<file path="config.mk">
export PLATFORM = ihp-sg13g2
export DESIGN_NAME = scan_state_top
export DESIGN_NICKNAME = d
export VERILOG_FILES = /design/src/rtl/scan_state_top.sv
export SDC_FILE = /design/constraint.sdc
export NUM_CORES = 1
export LEC_CHECK = 0
export BUFFER_PORTS_ARGS = -buffer_cell sg13g2_buf_2
export CELL_PAD_IN_SITES_DETAIL_PLACEMENT = 1
export CELL_PAD_IN_SITES_GLOBAL_PLACEMENT = 1
export CORE_MARGIN = 20
export CORE_UTILIZATION = 46
export DETAILED_ROUTE_END_ITERATION = 8
export PLACE_DENSITY = 0.93
export SLEW_MARGIN = 20
export SYNTH_ARGS = -nofsm -noshare
export SYNTH_HDL_FRONTEND = slang
export SYNTH_SLANG_ARGS = --single-unit
</file>
<file path="constraint.sdc">
create_clock -name timeclk -period 1.7 [get_ports timeclk]
set_input_delay 0.085 -clock timeclk [delete_from_list [all_inputs] [get_ports timeclk]]
set_output_delay 0.085 -clock timeclk [all_outputs]
set_load 0.1 [all_outputs]
</file>
<file path="src/rtl/scan_state_top.sv">
// scan_state_top
// Acquisition-timing sequencer for the NMR front end. Two engines share one
// clock:
//   scan engine  : CONF (DDS setup) -> WAITP (wait transmit pulse end) ->
//                  DUMP (ring-down) -> ACQ (echo) -> INT (DSP interrupt),
//                  looping back to WAITP while scanstart stays high.
//   noise engine : N_SETTLE -> N_WIN (noise-only window) -> N_INT, one
//                  window per noisestart rise.
// n_s_change picks which engine drives the shared acquisition outputs.
//
// Optional feature: define NOISE_ENGINE_EN to build the noise engine and the
// shared-output mux. Without it, n_en is 0, the shared outputs always come
// from the scan engine and all noise-side inputs are ignored.
//
// Ports:
//   timeclk              clock, rising edge
//   scanrst / noiserst   async active-high resets of each engine
//   scanstart            level; rise (seen in IDLE) starts a scan, low ends it
//   noisestart           level; rise (seen in IDLE) starts one noise window
//   n_s_change           shared-output select: 1 = noise, 0 = scan
//   ctrl                 1 = calibration scan (drives calctrl during ACQ)
//   pluse_acq            end of transmit pulse; only honoured in WAITP
//   scanload/scanchoice/datain   scan register write (0 = dump, 1 = acq len)
//   nload/nchoice/ndatain        noise register write (0 = window, 1 = settle)
//   outputs              registered phase outputs, 1-cycle after state entry;
//                        resetout = resets | 1-cycle pulse at ACQ/N_WIN entry
//
// Handshake note: there is no valid/ready traffic here; all inputs are
// sampled levels, and starts are qualified by rising-edge detection.
module scan_state_top #(
  parameter int CONF_CYC = 4,
  parameter int CNT_W    = 16
) (
  input  logic             timeclk,
  input  logic             scanrst,
  input  logic             noiserst,
  input  logic             scanstart,
  input  logic             noisestart,
  input  logic             n_s_change,
  input  logic             ctrl,
  input  logic             pluse_acq,
  input  logic             scanload,
  input  logic             scanchoice,
  input  logic             nload,
  input  logic             nchoice,
  input  logic [CNT_W-1:0] datain,
  input  logic [CNT_W-1:0] ndatain,
  output logic             dds_conf,
  output logic             calctrl,
  output logic             s_acq,
  output logic             soft_d,
  output logic             sw_acq2,
  output logic             sw_acq1,
  output logic             intertodsp,
  output logic             rt_sw,
  output logic             n_en,
  output logic             resetout,
  output logic             dump_on,
  output logic             dump_off
);

  localparam logic [CNT_W-1:0] ONE       = CNT_W'(1);
  localparam logic [CNT_W-1:0] CONF_LOAD = CNT_W'(CONF_CYC - 1);

  // Counters count down to 0, so a phase of length n loads n-1.
  // A stored length of 0 is treated as 1.
  function automatic logic [CNT_W-1:0] load_val(input logic [CNT_W-1:0] len);
    return (len == '0) ? '0 : (len - ONE);
  endfunction

  // ---------------------------------------------------------------- scan
  typedef enum logic [2:0] {
    S_IDLE, S_CONF, S_WAITP, S_DUMP, S_ACQ, S_INT
  } scan_state_t;

  scan_state_t      scan_state;
  logic [CNT_W-1:0] dump_len, acq_len, scan_cnt;
  logic             scan_prev;   // previous scanstart, for edge detection
  logic             scan_first;  // high in the first cycle of DUMP / ACQ
  logic             sc_dds, sc_cal, sc_acq, sc_soft, sc_int;
  logic             sc_don, sc_doff, sc_pulse;

  always_ff @(posedge timeclk or posedge scanrst) begin
    if (scanrst) begin
      scan_state <= S_IDLE;
      dump_len   <= '0;
      acq_len    <= '0;
      scan_cnt   <= '0;
      // Reset to 1 so a scanstart already high at release is not a rise.
      scan_prev  <= 1'b1;
      scan_first <= 1'b0;
      sc_dds     <= 1'b0;
      sc_cal     <= 1'b0;
      sc_acq     <= 1'b0;
      sc_soft    <= 1'b0;
      sc_int     <= 1'b0;
      sc_don     <= 1'b0;
      sc_doff    <= 1'b0;
      sc_pulse   <= 1'b0;
    end else begin
      scan_prev  <= scanstart;
      scan_first <= 1'b0;
      if (scanload) begin
        if (scanchoice) acq_len  <= datain;
        else            dump_len <= datain;
      end

      // Outputs follow the current state, one cycle behind state entry.
      sc_dds   <= (scan_state == S_CONF);
      sc_soft  <= (scan_state == S_DUMP);
      sc_don   <= (scan_state == S_DUMP) && scan_first;
      sc_doff  <= (scan_state == S_DUMP) && (scan_cnt == '0);
      sc_acq   <= (scan_state == S_ACQ);
      sc_cal   <= (scan_state == S_ACQ) && ctrl;
      sc_pulse <= (scan_state == S_ACQ) && scan_first;
      sc_int   <= (scan_state == S_INT);

      case (scan_state)
        S_IDLE: begin
          if (scanstart && !scan_prev) begin
            scan_state <= S_CONF;
            scan_cnt   <= CONF_LOAD;
          end
        end
        S_CONF: begin
          if (scan_cnt == '0) scan_state <= S_WAITP;
          else                scan_cnt   <= scan_cnt - ONE;
        end
        S_WAITP: begin
          if (pluse_acq) begin
            scan_state <= S_DUMP;
            scan_cnt   <= load_val(dump_len);
            scan_first <= 1'b1;
          end else if (!scanstart) begin
            scan_state <= S_IDLE;
          end
        end
        S_DUMP: begin
          if (scan_cnt == '0) begin
            scan_state <= S_ACQ;
            scan_cnt   <= load_val(acq_len);
            scan_first <= 1'b1;
          end else begin
            scan_cnt <= scan_cnt - ONE;
          end
        end
        S_ACQ: begin
          if (scan_cnt == '0) scan_state <= S_INT;
          else                scan_cnt   <= scan_cnt - ONE;
        end
        S_INT:   scan_state <= scanstart ? S_WAITP : S_IDLE;
        default: scan_state <= S_IDLE;
      endcase
    end
  end

  assign dds_conf = sc_dds;
  assign calctrl  = sc_cal;
  assign soft_d   = sc_soft;
  assign dump_on  = sc_don;
  assign dump_off = sc_doff;

`ifdef NOISE_ENGINE_EN
  // --------------------------------------------------------------- noise
  typedef enum logic [1:0] {
    N_IDLE, N_SETTLE, N_WIN, N_INT
  } noise_state_t;

  noise_state_t     noise_state;
  logic [CNT_W-1:0] win_len, settle_len, noise_cnt;
  logic             noise_prev, noise_first;
  logic             ns_rt, ns_win, ns_int, ns_pulse;

  always_ff @(posedge timeclk or posedge noiserst) begin
    if (noiserst) begin
      noise_state <= N_IDLE;
      win_len     <= '0;
      settle_len  <= '0;
      noise_cnt   <= '0;
      noise_prev  <= 1'b1;
      noise_first <= 1'b0;
      ns_rt       <= 1'b0;
      ns_win      <= 1'b0;
      ns_int      <= 1'b0;
      ns_pulse    <= 1'b0;
    end else begin
      noise_prev  <= noisestart;
      noise_first <= 1'b0;
      if (nload) begin
        if (nchoice) settle_len <= ndatain;
        else         win_len    <= ndatain;
      end

      ns_rt    <= (noise_state == N_SETTLE) || (noise_state == N_WIN);
      ns_win   <= (noise_state == N_WIN);
      ns_pulse <= (noise_state == N_WIN) && noise_first;
      ns_int   <= (noise_state == N_INT);

      case (noise_state)
        N_IDLE: begin
          if (noisestart && !noise_prev) begin
            noise_state <= N_SETTLE;
            noise_cnt   <= load_val(settle_len);
          end
        end
        N_SETTLE: begin
          if (noise_cnt == '0) begin
            noise_state <= N_WIN;
            noise_cnt   <= load_val(win_len);
            noise_first <= 1'b1;
          end else begin
            noise_cnt <= noise_cnt - ONE;
          end
        end
        N_WIN: begin
          if (noise_cnt == '0) noise_state <= N_INT;
          else                 noise_cnt   <= noise_cnt - ONE;
        end
        N_INT:   noise_state <= N_IDLE;
        default: noise_state <= N_IDLE;
      endcase
    end
  end

  // Both engines always run; n_s_change only steers the shared outputs.
  assign s_acq      = n_s_change ? ns_win : sc_acq;
  assign sw_acq1    = n_s_change ? ns_win : sc_acq;
  assign sw_acq2    = n_s_change ? 1'b0   : sc_acq;
  assign rt_sw      = n_s_change ? ns_rt  : sc_acq;
  assign intertodsp = n_s_change ? ns_int : sc_int;
  assign n_en       = ns_win;
  assign resetout   = scanrst | noiserst | sc_pulse | ns_pulse;
`else
  logic unused_noise;
  assign unused_noise = ^{noiserst, noisestart, n_s_change, nload, nchoice, ndatain};

  assign s_acq      = sc_acq;
  assign sw_acq1    = sc_acq;
  assign sw_acq2    = sc_acq;
  assign rt_sw      = sc_acq;
  assign intertodsp = sc_int;
  assign n_en       = 1'b0;
  assign resetout   = scanrst | sc_pulse;
`endif

endmodule

</file>
<file path="ihp-sg13g2_excerpts/config.mk">
# Some lines of ihp-sg13g2/config.mk
# The design's config.mk overrides what is set with ?=.
export DONT_USE_CELLS += \
sg13g2_lgcp_1 \
sg13g2_sighold \
sg13g2_slgcp_1 \
sg13g2_dfrbp_2
export IO_PLACER_V ?= Metal2
export IO_PLACER_H ?= Metal3
export MIN_ROUTING_LAYER    ?= Metal2
export MAX_ROUTING_LAYER    ?= Metal5
</file>
<file path="ihp-sg13g2_excerpts/tech.lef">
# Some lines of ihp-sg13g2/lef/sg13g2_tech.lef
LAYER Metal2
  TYPE ROUTING ;
  DIRECTION VERTICAL ;
  PITCH 0.48 ;
  WIDTH 0.20 ;
END Metal2
LAYER Metal3
  TYPE ROUTING ;
  DIRECTION HORIZONTAL ;
  PITCH 0.42 ;
  WIDTH 0.20 ;
END Metal3
LAYER Metal4
  TYPE ROUTING ;
  DIRECTION VERTICAL ;
  PITCH 0.48 ;
  WIDTH 0.20 ;
END Metal4
LAYER Metal5
  TYPE ROUTING ;
  DIRECTION HORIZONTAL ;
  PITCH 0.42 ;
  WIDTH 0.20 ;
END Metal5
# Some lines of ihp-sg13g2/lef/sg13g2_stdcell.lef
SITE CoreSite
  CLASS CORE ;
  SIZE 0.48 BY 3.78 ;
END CoreSite
</file>
<file path="ihp-sg13g2_excerpts/setRC.tcl">
# Some lines of ihp-sg13g2/setRC.tcl
# Resistance in kohm and capacitance in pF, per um of wire. Final timing uses extracted values instead.
set_layer_rc -layer Metal2 -resistance 2.53519E-03 -capacitance 1.69121E-04
set_layer_rc -layer Metal3 -resistance 1.54329E-03 -capacitance 1.82832E-04
set_layer_rc -layer Metal4 -resistance 6.31424E-04 -capacitance 1.66454E-04
set_layer_rc -layer Metal5 -resistance 6.84051E-04 -capacitance 8.57431E-05
set_wire_rc -signal -resistance 2.07259E-03 -capacitance 1.73072E-04
set_wire_rc -clock -resistance 2.48603E-03 -capacitance 1.44812E-04
</file>
<file path="ihp-sg13g2_excerpts/cells.lib">
/* Parts of the Liberty data used for synthesis and timing (excerpt, values as in the source). It
   holds, for a selection of cell families, the type with the most instances after synthesis (run
   1). It also covers part of the worst setup path after layout (run 1). Delay tables are given for
   some arcs of that path, cut to the rows and columns near its slews and loads. Where several
   tables fit an arc's edges, the slowest sets its delay; tables that set no delay on this path are
   left out. Everything else is left out. */
/* ihp-sg13g2/lib/sg13g2_stdcell_typ_1p20V_25C.lib */
library (sg13g2_stdcell_typ_1p20V_25C) {
  delay_model : table_lookup;
  capacitive_load_unit (1,pf);
  leakage_power_unit : "1pW";
  time_unit : "1ns";
  voltage_unit : "1V";
  nom_temperature : 25;
  nom_voltage : 1.2;
  operating_conditions (sg13g2_stdcell_typ_1p20V_25C) {
    process : 1;
    temperature : 25;
    voltage : 1.2;
  }
  lu_table_template (TIMING_DELAY_7x7ds1) {
    variable_1 : input_net_transition;
    variable_2 : total_output_net_capacitance;
  }
  cell (sg13g2_a221oi_1) {
    area : 14.5152;
    pin (Y) {
      direction : "output";
      function : "!((A1*A2)+(B1*B2)+C1)";
      timing () {
        related_pin : "B2";
        timing_sense : negative_unate;
        timing_type : combinational;
        when : "(A1 * !A2 * B1 * !C1)";
        cell_rise (TIMING_DELAY_7x7ds1) {
          index_1 ("0.0966, 0.174");
          index_2 ("0.001, 0.0234");
          values ( \
            "0.136267, 0.33759", \
            "0.157489, 0.364341" \
          );
        }
      }
    }
    pin (A1) {
      direction : "input";
      capacitance : 0.00296655;
      rise_capacitance : 0.00294125;
      fall_capacitance : 0.00299185;
    }
    pin (A2) {
      direction : "input";
      capacitance : 0.00300247;
      rise_capacitance : 0.00305076;
      fall_capacitance : 0.00295419;
    }
    pin (B1) {
      direction : "input";
      capacitance : 0.00292453;
      rise_capacitance : 0.00291621;
      fall_capacitance : 0.00293285;
    }
    pin (B2) {
      direction : "input";
      capacitance : 0.00302059;
      rise_capacitance : 0.00308525;
      fall_capacitance : 0.00295594;
    }
    pin (C1) {
      direction : "input";
      capacitance : 0.0028559;
      rise_capacitance : 0.00293337;
      fall_capacitance : 0.00277843;
    }
  }
  cell (sg13g2_dfrbpq_1) {
    area : 48.9888;
    cell_leakage_power : 510.516;
    pin (Q) {
      direction : "output";
      function : "IQ";
    }
    pin (CLK) {
      direction : "input";
      capacitance : 0.00276968;
      rise_capacitance : 0.00296935;
      fall_capacitance : 0.00253673;
    }
    pin (D) {
      direction : "input";
      capacitance : 0.00141962;
      rise_capacitance : 0.00140953;
      fall_capacitance : 0.00142972;
    }
    pin (RESET_B) {
      direction : "input";
      capacitance : 0.00508666;
      rise_capacitance : 0.00509659;
      fall_capacitance : 0.00507838;
    }
    ff (IQ,IQN) {
      clear : "RESET_B'";
      clocked_on : "CLK";
      next_state : "D";
    }
  }
  cell (sg13g2_mux2_1) {
    area : 18.144;
    cell_leakage_power : 246.339;
    pin (X) {
      direction : "output";
      function : "(!S*A0)+(S*A1)";
    }
    pin (A0) {
      direction : "input";
      capacitance : 0.00278055;
      rise_capacitance : 0.00282301;
      fall_capacitance : 0.00273808;
    }
    pin (A1) {
      direction : "input";
      capacitance : 0.00288461;
      rise_capacitance : 0.0029269;
      fall_capacitance : 0.00284232;
    }
    pin (S) {
      direction : "input";
      capacitance : 0.00505031;
      rise_capacitance : 0.00509659;
      fall_capacitance : 0.00500403;
    }
  }
  cell (sg13g2_nand4_1) {
    area : 10.8864;
    pin (Y) {
      direction : "output";
      function : "!(A*B*C*D)";
      timing () {
        related_pin : "C";
        timing_sense : negative_unate;
        timing_type : combinational;
        cell_fall (TIMING_DELAY_7x7ds1) {
          index_1 ("0.3294, 0.6408, 1.263");
          index_2 ("0.001, 0.0234, 0.039");
          values ( \
            "0.149237, 0.359991, 0.487556", \
            "0.184844, 0.43981, 0.57861", \
            "0.231357, 0.56474, 0.728882" \
          );
        }
      }
    }
    pin (A) {
      direction : "input";
      capacitance : 0.00287103;
      rise_capacitance : 0.00290247;
      fall_capacitance : 0.00283958;
    }
    pin (B) {
      direction : "input";
      capacitance : 0.00301034;
      rise_capacitance : 0.00310698;
      fall_capacitance : 0.00291369;
    }
    pin (C) {
      direction : "input";
      capacitance : 0.00302907;
      rise_capacitance : 0.00313842;
      fall_capacitance : 0.00291972;
    }
    pin (D) {
      direction : "input";
      capacitance : 0.00299934;
      rise_capacitance : 0.00312127;
      fall_capacitance : 0.00287742;
    }
  }
  cell (sg13g2_nor4_2) {
    area : 21.7728;
    pin (Y) {
      direction : "output";
      function : "!(A+B+C+D)";
      timing () {
        related_pin : "B";
        timing_sense : negative_unate;
        timing_type : combinational;
        cell_rise (TIMING_DELAY_7x7ds1) {
          index_1 ("0.0186, 0.0966, 0.174, 0.3294");
          index_2 ("0.001, 0.0468");
          values ( \
            "0.106402, 0.381209", \
            "0.131772, 0.407908", \
            "0.148284, 0.429142", \
            "0.171035, 0.469407" \
          );
        }
      }
    }
    pin (A) {
      direction : "input";
      capacitance : 0.00575888;
      rise_capacitance : 0.00569235;
      fall_capacitance : 0.0058254;
    }
    pin (B) {
      direction : "input";
      capacitance : 0.00571716;
      rise_capacitance : 0.00569981;
      fall_capacitance : 0.0057345;
    }
    pin (C) {
      direction : "input";
      capacitance : 0.00567206;
      rise_capacitance : 0.00570015;
      fall_capacitance : 0.00564397;
    }
    pin (D) {
      direction : "input";
      capacitance : 0.00553397;
      rise_capacitance : 0.00571868;
      fall_capacitance : 0.00534926;
    }
  }
  cell (sg13g2_o21ai_1) {
    area : 9.072;
    cell_leakage_power : 126.64;
    pin (Y) {
      direction : "output";
      function : "!((A1+A2)*B1)";
    }
    pin (A1) {
      direction : "input";
      capacitance : 0.00337155;
      rise_capacitance : 0.00346418;
      fall_capacitance : 0.00327892;
    }
    pin (A2) {
      direction : "input";
      capacitance : 0.0033406;
      rise_capacitance : 0.00352754;
      fall_capacitance : 0.00315366;
    }
    pin (B1) {
      direction : "input";
      capacitance : 0.00320963;
      rise_capacitance : 0.00329962;
      fall_capacitance : 0.00311964;
    }
  }
  cell (sg13g2_or2_1) {
    area : 9.072;
    pin (X) {
      direction : "output";
      function : "(A+B)";
      timing () {
        related_pin : "B";
        timing_sense : positive_unate;
        timing_type : combinational;
        cell_fall (TIMING_DELAY_7x7ds1) {
          index_1 ("0.174, 0.3294, 0.6408");
          index_2 ("0.001, 0.0234");
          values ( \
            "0.140645, 0.207804", \
            "0.173712, 0.24389", \
            "0.219241, 0.296161" \
          );
        }
      }
    }
    pin (A) {
      direction : "input";
      capacitance : 0.00246875;
      rise_capacitance : 0.0024593;
      fall_capacitance : 0.00247819;
    }
    pin (B) {
      direction : "input";
      capacitance : 0.00229712;
      rise_capacitance : 0.00234896;
      fall_capacitance : 0.00224527;
    }
  }
}
</file>
Word-level counts from Yosys, hierarchy flattened
Index checks and enable logic that the tools add are counted.
{ "word_totals": {"in_bits": 44, "word_cells": 65, "ff_bits": 61} }
{ "op_classes": {"reduce_logical": 16, "add_sub_neg": 3, "eq_ne": 12, "bitwise_logic": 2, "n_mux": 18} }
{ "op_table": {"columns": ["cell", "n"], "rows": [
  ["2-to-1 mux 16 bit", 6],
  ["case mux 16 bit (4 select lines)", 1],
  ["logical NOT 16 bit", 3],
  ["subtractor 16 x 1 -> 16 bit (second input constant)", 3],
  ["2-to-1 mux 3 bit", 6],
  ["case mux 3 bit (6 select lines)", 1],
  ["!= test 2 bit (second input constant)", 4],
  ["equality test 3 x 2 -> 1 bit (second input constant)", 2],
  ["equality test 3 bit (second input constant)", 2],
  ["logical AND 1 bit", 5],
  ["AND reduction 5 bit", 1],
  ["!= test 2 x 1 -> 1 bit (second input constant)", 2],
  ["AND reduction 2 bit", 2],
  ["AND reduction 4 bit", 1],
  ["nonzero test 4 bit", 1],
  ["equality test 3 x 1 -> 1 bit (second input constant)", 1],
  ["logical NOT 3 bit", 1],
  ["!= test 3 bit (second input constant)", 1],
  ["2-to-1 mux 1 bit", 2],
  ["2-to-1 mux 2 bit", 1],
  ["case mux 1 bit (2 select lines)", 1],
  ["OR reduction 2 bit", 1],
  ["logical NOT 1 bit", 1],
  ["inverter 1 bit", 1],
  ["OR 1 bit", 1]
]} }

Depth between registers and ports, before layout
Gate-level depths: netlist (run 1).
{ "logic_depth": {"ltp_word": 4, "mapped_depth": 8, "ltp_nobuf": 7} }

Worst setup path before layout (run 1)
OpenSTA, ideal clock, no wires.
{ "synth_path": {"path_type": "reg2reg", "start": "register acq_len[0]", "end": "register scan_cnt[14]", "setup_time_ns": 0.133, "stages_incl_launch_ff": 8, "arrival_time_ns": 1.129, "required_time_ns": 1.567, "slack_ns": 0.439, "cell_sequence": "dfrbpq_1 > nor4_1 > nand3_1 > buf_1 > nor3_1 > mux2_1 > a221oi_1 > a221oi_1"} }
{ "synth_via": {"elab_chain_cells": 4} }
{ "synth_rtl": {"columns": ["item", "line", "source"], "rows": [
  ["from (decl)", "77", "logic [CNT_W-1:0] dump_len, acq_len, scan_cnt;"],
  ["from (signal assigned)", "104", "if (scanchoice) acq_len <= datain;"],
  ["subtractor 16 x 1 -> 16 bit or logical NOT 16 bit (tied branches)", "68", "return (len == '0) ? '0 : (len - ONE);"],
  ["2-to-1 mux 16 bit (*)", "68", null],
  ["2-to-1 mux 16 bit (*)", "139", "if (scan_cnt == '0) begin"],
  ["case mux 16 bit (4 select lines) (*)", "118", "case (scan_state)"],
  ["to (signal assigned)", "127", "else scan_cnt <= scan_cnt - ONE;"],
  ["to (signal assigned)", "141", "scan_cnt <= load_val(acq_len);"],
  ["to (signal assigned)", "144", "scan_cnt <= scan_cnt - ONE;"],
  ["to (decl)", "77", null]
]} }
Mark *: on every way between the ends. The rest lies on a longest branch, timed or not.
A chain may end at the register's enable or synchronous reset.

Worst setup path in the final report (run 1)
{ "layout_path": {"start": "register dump_len[0]", "end": "register scan_cnt[14]"} }
{ "layout_via": {"elab_chain_cells": 4} }
{ "layout_rtl": {"columns": ["item", "line", "source"], "rows": [
  ["from (decl)", "77", null],
  ["from (signal assigned)", "105", "else dump_len <= datain;"],
  ["subtractor 16 x 1 -> 16 bit or logical NOT 16 bit (tied branches)", "68", null],
  ["2-to-1 mux 16 bit (*)", "68", null],
  ["2-to-1 mux 16 bit (*)", "130", "if (pluse_acq) begin"],
  ["case mux 16 bit (4 select lines) (*)", "118", null],
  ["to (signal assigned)", "127", null],
  ["to (signal assigned)", "132", "scan_cnt <= load_val(dump_len);"],
  ["to (signal assigned)", "141", null]
]} }
Mark *: on every way between the ends. The rest lies on a longest branch, timed or not. The select of a mux whose other input is x is not followed.

Use of the excerpt's cells after synthesis (run 1)
{ "synth_cell_usage": {"columns": ["cell", "n", "total_area_um2"], "rows": [
  ["dfrbpq_1", 61, 2988.3],
  ["o21ai_1", 39, 353.8],
  ["mux2_1", 33, 598.8],
  ["a221oi_1", 14, 203.2],
  ["nand4_1", 6, 65.3],
  ["or2_1", 5, 45.4],
  ["nor4_2", 2, 43.5],
  ["types not in the excerpt (31)", 200, 1877.7],
  ["total", 360, 6176.0]
]} }

Worst setup path after layout (run 1), arc by arc
Loads are pin plus wire capacitance. Wire resistance can move a delay away from a plain table lookup.
{ "layout_launch": {"path_type": "reg2reg", "launch_clk_at_ns": 0.3375} }
{ "layout_arcs": {"columns": ["cell", "arc", "edges", "wire_delay_in_ns", "input_slew_ns", "load_cap_pF", "cell_delay_ns"], "rows": [
  ["dfrbpq_1", "CLK -> Q", "rise -> fall", 0.0000, 0.0309, 0.0376, 0.2461],
  ["nor4_2", "B -> Y", "fall -> rise", 0.0005, 0.1205, 0.0371, 0.3552],
  ["nand4_1", "C -> Y", "rise -> fall", 0.0012, 0.3579, 0.0121, 0.2587],
  ["or2_1", "B -> X", "fall -> fall", 0.0001, 0.1903, 0.0083, 0.1662],
  ["o21ai_1", "A2 -> Y", "fall -> rise", 0.0001, 0.0462, 0.0135, 0.1582],
  ["a221oi_1", "B1 -> Y", "rise -> fall", 0.0002, 0.1638, 0.0068, 0.1259],
  ["a221oi_1", "B2 -> Y", "fall -> rise", 0.0001, 0.0993, 0.0022, 0.1476]
]} }
{ "layout_capture": {"arrival_time_ns": 1.7976, "required_time_ns": 1.9000, "slack_ns": 0.1024} }

==> results of run 1 <==
==> flip-flops by register name, indices dropped and copies added, names as in the netlist <==
name / count
scan_cnt: 16
scan_first: 1
dds_conf: 1
scan_state: 3
intertodsp: 1
dump_on: 1
acq_len: 16
calctrl: 1
dump_off: 1
dump_len: 16
scan_prev: 1
soft_d: 1
rt_sw: 1
sc_pulse: 1
==> routing by layer <==
| layer | part of all wire | vias up |
|---|---|---|
| Metal1 | - | 1518 |
| Metal4 | 0.035 | 0 |
| Metal2 | 0.55 | 1494 |
| Metal5 | 0 | - |
| Metal3 | 0.42 | 89 |
==> metrics by stage <==
| stage | total power [mW] | instance area [um2] | hold slack (ns) |
|---|---|---|---|
| global placement | 2.373 | 6601 | 0.2254 |
| finish | 3.567 | 7341 | 0.03338 |
| CTS | 3.558 | 7319 | 0.02926 |
| global route | 3.673 | 7341 | 0.01272 |
| detailed placement | 2.395 | 6601 | 0.2367 |
| floorplan | 2.299 | 6176 | 0.1358 |
==> worst max-delay path: stages, from the launching register on <==
cell and delay, ns:
dfrbpq_1 0.25, nor4_2 0.36, nand4_1 0.26, or2_1 0.17, o21ai_1 0.16, a221oi_1 0.13
a221oi_1 0.15
==> layout make-up <==
class / instances / area share
Inverter: 17 / 0.01285
Timing Repair Buffer: 90 / 0.1228
Clock buffer: 17 / 0.05339
Clock inverter: 3 / 0.002224
Multi-Input combinational cell: 264 / 0.4006
Sequential cell: 61 / 0.4071
Tie cell: 1 / 0.0009886
==> cells in the final DEF, fill, tap and decap left out, types with 2 or more instances in the layout <==
master	n
dlygate4sd3_1	19
nand2_1	19
buf_4	2
nor3_1	18
and2_1	13
dfrbpq_1	61
buf_8	16
and3_1	2
o21ai_1	39
nor2_1	27
nor3_2	2
nand3_1	12
buf_2	38
nor4_2	4
mux2_1	33
xnor2_1	7
a21oi_1	13
a22oi_1	6
buf_1	32
xor2_1	7
nand2b_1	11
or4_1	2
nand4_1	6
nand3b_1	3
nor2b_1	6
inv_1	19
a21o_1	7
a221oi_1	14
or2_1	5
==> worst paths after layout <==
path	startpoint	to
min in group timeclk	scanchoice	acq_len[9]$_DFFE_PP0P_
hold reg to reg	scan_first$_DFF_PP0_	dump_on$_DFF_PP0_
setup reg to reg	dump_len[0]$_DFFE_PP0P_	scan_cnt[14]$_DFFE_PP0P_
hold / removal	scanrst	dump_on$_DFF_PP0_
setup / recovery	dump_len[0]$_DFFE_PP0P_	scan_cnt[14]$_DFFE_PP0P_
max in group asynchronous	scanrst	acq_len[13]$_DFFE_PP0P_
==> where the power goes <==
group | switching, mW | internal [mW]
logic | 0.144 | 0.159
registers | 0.0913 | 2.04
clock network | 0.423 | 0.714
==> synth_stat cells (2+ instances only) <==
| cell | n | share of area |
|---|---|---|
| nor3_1 | 18 | 0.026 |
| buf_8 | 2 | 0.0076 |
| nor4_1 | 3 | 0.0053 |
| nand2_1 | 19 | 0.022 |
| xor2_1 | 7 | 0.016 |
| nor2_1 | 27 | 0.032 |
| a22oi_1 | 6 | 0.011 |
| buf_1 | 12 | 0.014 |
| or2_1 | 5 | 0.0073 |
| a21o_1 | 7 | 0.014 |
| nand2b_1 | 11 | 0.016 |
| mux2_1 | 33 | 0.097 |
| nand3_1 | 12 | 0.018 |
| and3_1 | 2 | 0.0041 |
| a21oi_1 | 13 | 0.019 |
| or4_1 | 2 | 0.0047 |
| dfrbpq_1 | 61 | 0.48 |
| nor4_2 | 2 | 0.0071 |
| inv_1 | 16 | 0.014 |
| o21ai_1 | 39 | 0.057 |
| nor2b_1 | 6 | 0.0088 |
| buf_2 | 2 | 0.0029 |
| xnor2_1 | 7 | 0.016 |
| a221oi_1 | 14 | 0.033 |
| and2_1 | 13 | 0.019 |
| nand3b_1 | 3 | 0.0062 |
| nand4_1 | 6 | 0.011 |
| nor3_2 | 2 | 0.0053 |
==> cell families after synthesis <==
group | count (synthesis) | share of synthesized area
and+or+nand+nor | 137 | 0.2054
AOI/OAI and AO/OA | 79 | 0.1342
DFF | 61 | 0.4839
muxes | 34 | 0.1002
buffers and inverters | 34 | 0.04230
xor gates and xnor gates | 14 | 0.03290
other | 1 | 0.001175
==> repair_timing <==
| item | in CTS | in global routing |
|---|---|---|
| setup buffers | 0 | 0 |
| gates resized for setup | 0 | 2 |
| endpoints found under the hold margin | 36 | 0 |
| setup endpoints to repair | 0 | 10 |
| hold buffers | 19 | 0 |
==> flow_summary_export.csv, run 1 <==
group,metric,value,unit
outcome,status,"complete, but fails checks",
outcome,violations,"max-fanout violations",
clock_tree,htree_num_levels,4,
setup_path,crit_fanout,6,
clock_tree,cts-root-buf,"buf_4",
place,gp_congestion,0.4892,
setup_path,required,1.90,ns
cells_and_area,area_delta_synth_final,18.86,%
clock_tree,clk_pin_slew,0.03,ns
global_route,grt_max_degree,17,
global_route,grtUsagemetal2,0.2196,
global_route,grt_pass1_wl,21760,um
route,wl_metal3,5785,um
route,route.detailed.drc,0,
sta,fmax,0.6259,GHz
global_route,use_metal4,0,
sta,hold_violations,0,
floorplanning,start_util,0.4871,
route,first_iter_violations,153,
logic_synthesis,syn_area,6176,um2
global_route,grt_pass1_vias,3186,
pwr,power_density,485.9,nW/um2
floorplanning,ios,56,
sta,layout_setup_ws,0.1024,ns
logic_synthesis,syn_nets,404,
global_route,grt_overflow,0,
cells_and_area,utilization,0.5789,
floorplanning,die_h,155.9,um
setup_path,r2r_setup_slack,0.10,ns
global_route,antenna_found_initial,0,
sta,slew_violations,0,
setup_path,critPathKind,"register to register",
route,metal4WireLength,492,um
pwr,ir_drop,3990,uV
place,dp_hpwl,9879,um
logic_synthesis,synth_cells,360,
route,drt_wl_total,13930,um
floorplanning,core.rowCount,29,
route,first_pass_iters,4,
clock_tree,cts_buffer_depth,2,
cells_and_area,fill_cells,829,
floorplanning,core_area,12680,um2
sta,finalSetupViolCount,0,
route,wire_per_inst,30.76,um
cells_and_area,layout-drive-gt1-share,0.1523,
route,vias_per_cell,6.845,
route,wl_metal2,7654,um
cells_and_area,num_antenna_cells,0,
cells_and_area,multi_input_area,2941,um2
logic_synthesis,ys_warn_count,1,
clock_tree,cts_tree,"done",
sta,relSlewSlack,0.8573,
floorplanning,die_area,24300,um2
sta,clock_skew,0.008852,ns
clock_tree,clk_latency,0.34,ns
place,port_buffers,33,
floorplanning,die_w,155.9,um
setup_path,cp.arrival,1.80,ns
global_route,track_usage,0.08044,
cells_and_area,layout.cells.non_filler,453,
sta,rsz0062_at_grt,"no",
logic_synthesis,ys_seq_area_frac,0.4839,
sta,post-route-period-util,0.9398,
route,detail-route-antenna-nets,0,
route,num_vias,3101,
flow_run,max_cap_violations,0,
clock_tree,cts_inserted_buffers,17,
global_route,grtUsagemetal3,0.1148,
setup_path,reg2regPathDepth,6,
setup_path,endpoint_kind,"register",
place,dp.cells,414,
setup_path,start_kind,"register",
cells_and_area,seq_area,2988,um2
cells_and_area,nets,496,
global_route,grt-busiest-layer,"Metal2",
sta,fin_crit,1.598,ns
floorplanning,taps,0,
pwr,power_leakage,335.1,nW
place,pre_cts_ws,0.09371,ns
worst_hold_path,hold_path.class,"primary input to async pin",
sta,fin_tns_setup,0,ns
logic_synthesis,avgSynthCellArea,17.16,um2
logic_synthesis,synth_seq_cells,61,
sta,drv_fanout,1,
clock_tree,cts_num_sinks,61,
logic_synthesis,synthDistinctLibCells,38,
sta,tightest_slew,0.3579,ns
logic_synthesis,synth-main-ff-cell,"dfrbpq_1",
Note: power is estimated with default switching activity, not from simulation.
==> run 2, diff against run 1 <==
Settings changed: CORE_ASPECT_RATIO from default to 1.2, CORE_UTILIZATION 46 to 50, PLACE_DENSITY 0.93 to 0.95.
Clock period 1.7 ns to 2 ns, I/O delays scaled along.
==> run 2 against run 1 <==
Effect of this change: the flow still finishes with violations (max-fanout violations); utilization is 3.0 points higher; largest cell class unchanged; wire length down 2.1%; critical path type unchanged; first-iteration DRC count rose by 51%; total power fell by 16%.
==> flow_summary_export.csv, run 2 (synthesis gave the netlist of run 1 again) <==
group,metric,value,unit
setup_path,start_kind,"register",
setup_path,critPathKind,"register to register",
sta,finalSetupViolCount,0,
global_route,grt_overflow,0,
clock_tree,htree_num_levels,4,
cells_and_area,layout-drive-gt1-share,0.1471,
global_route,grt_pass1_vias,3121,
sta,post-route-period-util,0.8855,
setup_path,required,2.21,ns
route,metal4WireLength,882,um
pwr,ir_drop,6237,uV
outcome,violations,"max-fanout violations",
floorplanning,start_util,0.5204,
route,first_iter_violations,231,
place,gp_congestion,0.4799,
sta,rsz0062_at_grt,"no",
floorplanning,core_area,11870,um2
sta,hold_violations,0,
pwr,power_leakage,292.7,nW
flow_run,max_cap_violations,0,
setup_path,crit_fanout,7,
place,dpl_cell_area,6512,um2
clock_tree,cts_num_sinks,61,
route,detail-route-antenna-nets,0,
setup_path,startpoint,"acq_len[0]$_DFFE_PP0P_",
sta,slew_violations,0,
floorplanning,die_area,22880,um2
floorplanning,die_w,141.5,um
sta,relSlewSlack,0.8544,
outcome,status,"complete, but fails checks",
cells_and_area,nets,485,
sta,clock_skew,0.004138,ns
route,drt_wl_total,13640,um
pwr,power_density,416.4,nW/um2
global_route,antenna_found_initial,0,
sta,fin_tns_setup,0,ns
floorplanning,core.rowCount,31,
clock_tree,cts_buffer_depth,2,
cells_and_area,final_cell_area,7230,um2
setup_path,endpoint_kind,"register",
route,wl_metal2,7639,um
floorplanning,ios,56,
place,port_buffers,33,
cells_and_area,layout.cells.non_filler,442,
clock_tree,cts-root-buf,"buf_4",
setup_path,reg2reg_from,"acq_len[0]$_DFFE_PP0P_",
cells_and_area,area_delta_synth_final,17.07,%
route,wire_per_inst,30.86,um
clock_tree,cts_tree,"done",
clock_tree,cts_inserted_buffers,17,
sta,fmax,0.5647,GHz
worst_hold_path,min_from,"scanload",
global_route,grt_max_degree,17,
sta,fin_crit,1.771,ns
cells_and_area,num_antenna_cells,0,
sta,hold_ws,0.07728,ns
clock_tree,post-cts-setup-buffers,0,
cells_and_area,fill_cells,768,
cells_and_area,layout_commonest_cell,"dfrbpq_1",
clock_tree,clk_latency,0.34,ns
clock_tree,clk_pin_slew,0.03,ns
cells_and_area,layout_common_cells,"dfrbpq_1, o21ai_1, buf_2, mux2_1, nor2_1",
sta,tightest_slew,0.3652,ns
place,dp_hpwl,9816,um
route,num_vias,3022,
route,vias_per_cell,6.837,
cells_and_area,reg_top3,"acq_len x16, dump_len x16, scan_cnt x16",
global_route,track_usage,0.08528,
global_route,grt_pass1_wl,21410,um
place,dp.cells,403,
route,wl_metal3,5119,um
setup_path,cp.arrival,1.98,ns
worst_hold_path,hold_path.class,"primary input to register",
floorplanning,taps,0,
route,route.detailed.drc,0,
sta,drv_fanout,1,
floorplanning,die_h,161.8,um
route,first_pass_iters,4,
run 2: cell count changes in the layout (fill, tap and decap cells not counted), sizes merged:
| cell | delta |
|---|---|
| buf | -11 |
run 2: routing by layer:
layer / track usage / share of wire
Metal4: 0.002641 / 0.065
Metal3: 0.1126 / 0.38
Metal5: 0 / 0
Metal2: 0.2416 / 0.56
run 2: final timing paths:
check                                           end  slack, ns  cells past startpoint
max in group asynchronous  dump_len[14]$_DFFE_PP0P_       1.29                      4
max reg2reg                scan_cnt[14]$_DFFE_PP0P_       0.23                      7
max                        scan_cnt[14]$_DFFE_PP0P_       0.23                      7
min                         dump_len[8]$_DFFE_PP0P_       0.08                      3
min reg2reg                      sc_pulse$_DFF_PP0_       0.27                      1
min in group asynchronous    acq_len[1]$_DFFE_PP0P_       0.16                      2
run 2: stage by stage:
step | setup slack, ns | total power [mW] | utilization
floorplan | 0.6217 | 1.954 | -
global placement | 0.3439 | 2.012 | 0.5487
detailed placement | 0.2426 | 2.032 | 0.5487
CTS | 0.1935 | 3.017 | 0.6092
global route | 0.09359 | 3.104 | 0.6092
finish | 0.2291 | 3.011 | 0.6092
run 2: timing repair:
action	CTS	global route
endpoints found under the hold margin	36	0
hold buffers	19	0
gates resized for setup	0	0
run 2: cell type report:
class                      instances  area [um2]  share of cell area
sequential                        61        2988              0.4133
clock buffer                      17       391.9             0.05420
tie                                1       7.258            0.001004
multi-input combinational        264        2919              0.4038
inverter                          17       94.35             0.01305
timing repair buffer              79       812.9              0.1124
clock inverter                     3       16.33            0.002258
run 2: power by group:
part | total (mW) | switching [mW] | internal [mW]
combinational | 0.239 | 0.107 | 0.132
sequential | 1.81 | 0.0820 | 1.73
clock | 0.960 | 0.353 | 0.607
total | 3.01 | 0.542 | 2.47
run 2: worst max-delay path, stage by stage (launching register included):
cell and delay [ns]:
dfrbpq_1 0.24, nor4_1 0.36, nand3_1 0.27, buf_1 0.18, nor3_1 0.17, mux2_1 0.21, a221oi_1 0.16, a221oi_1 0.06
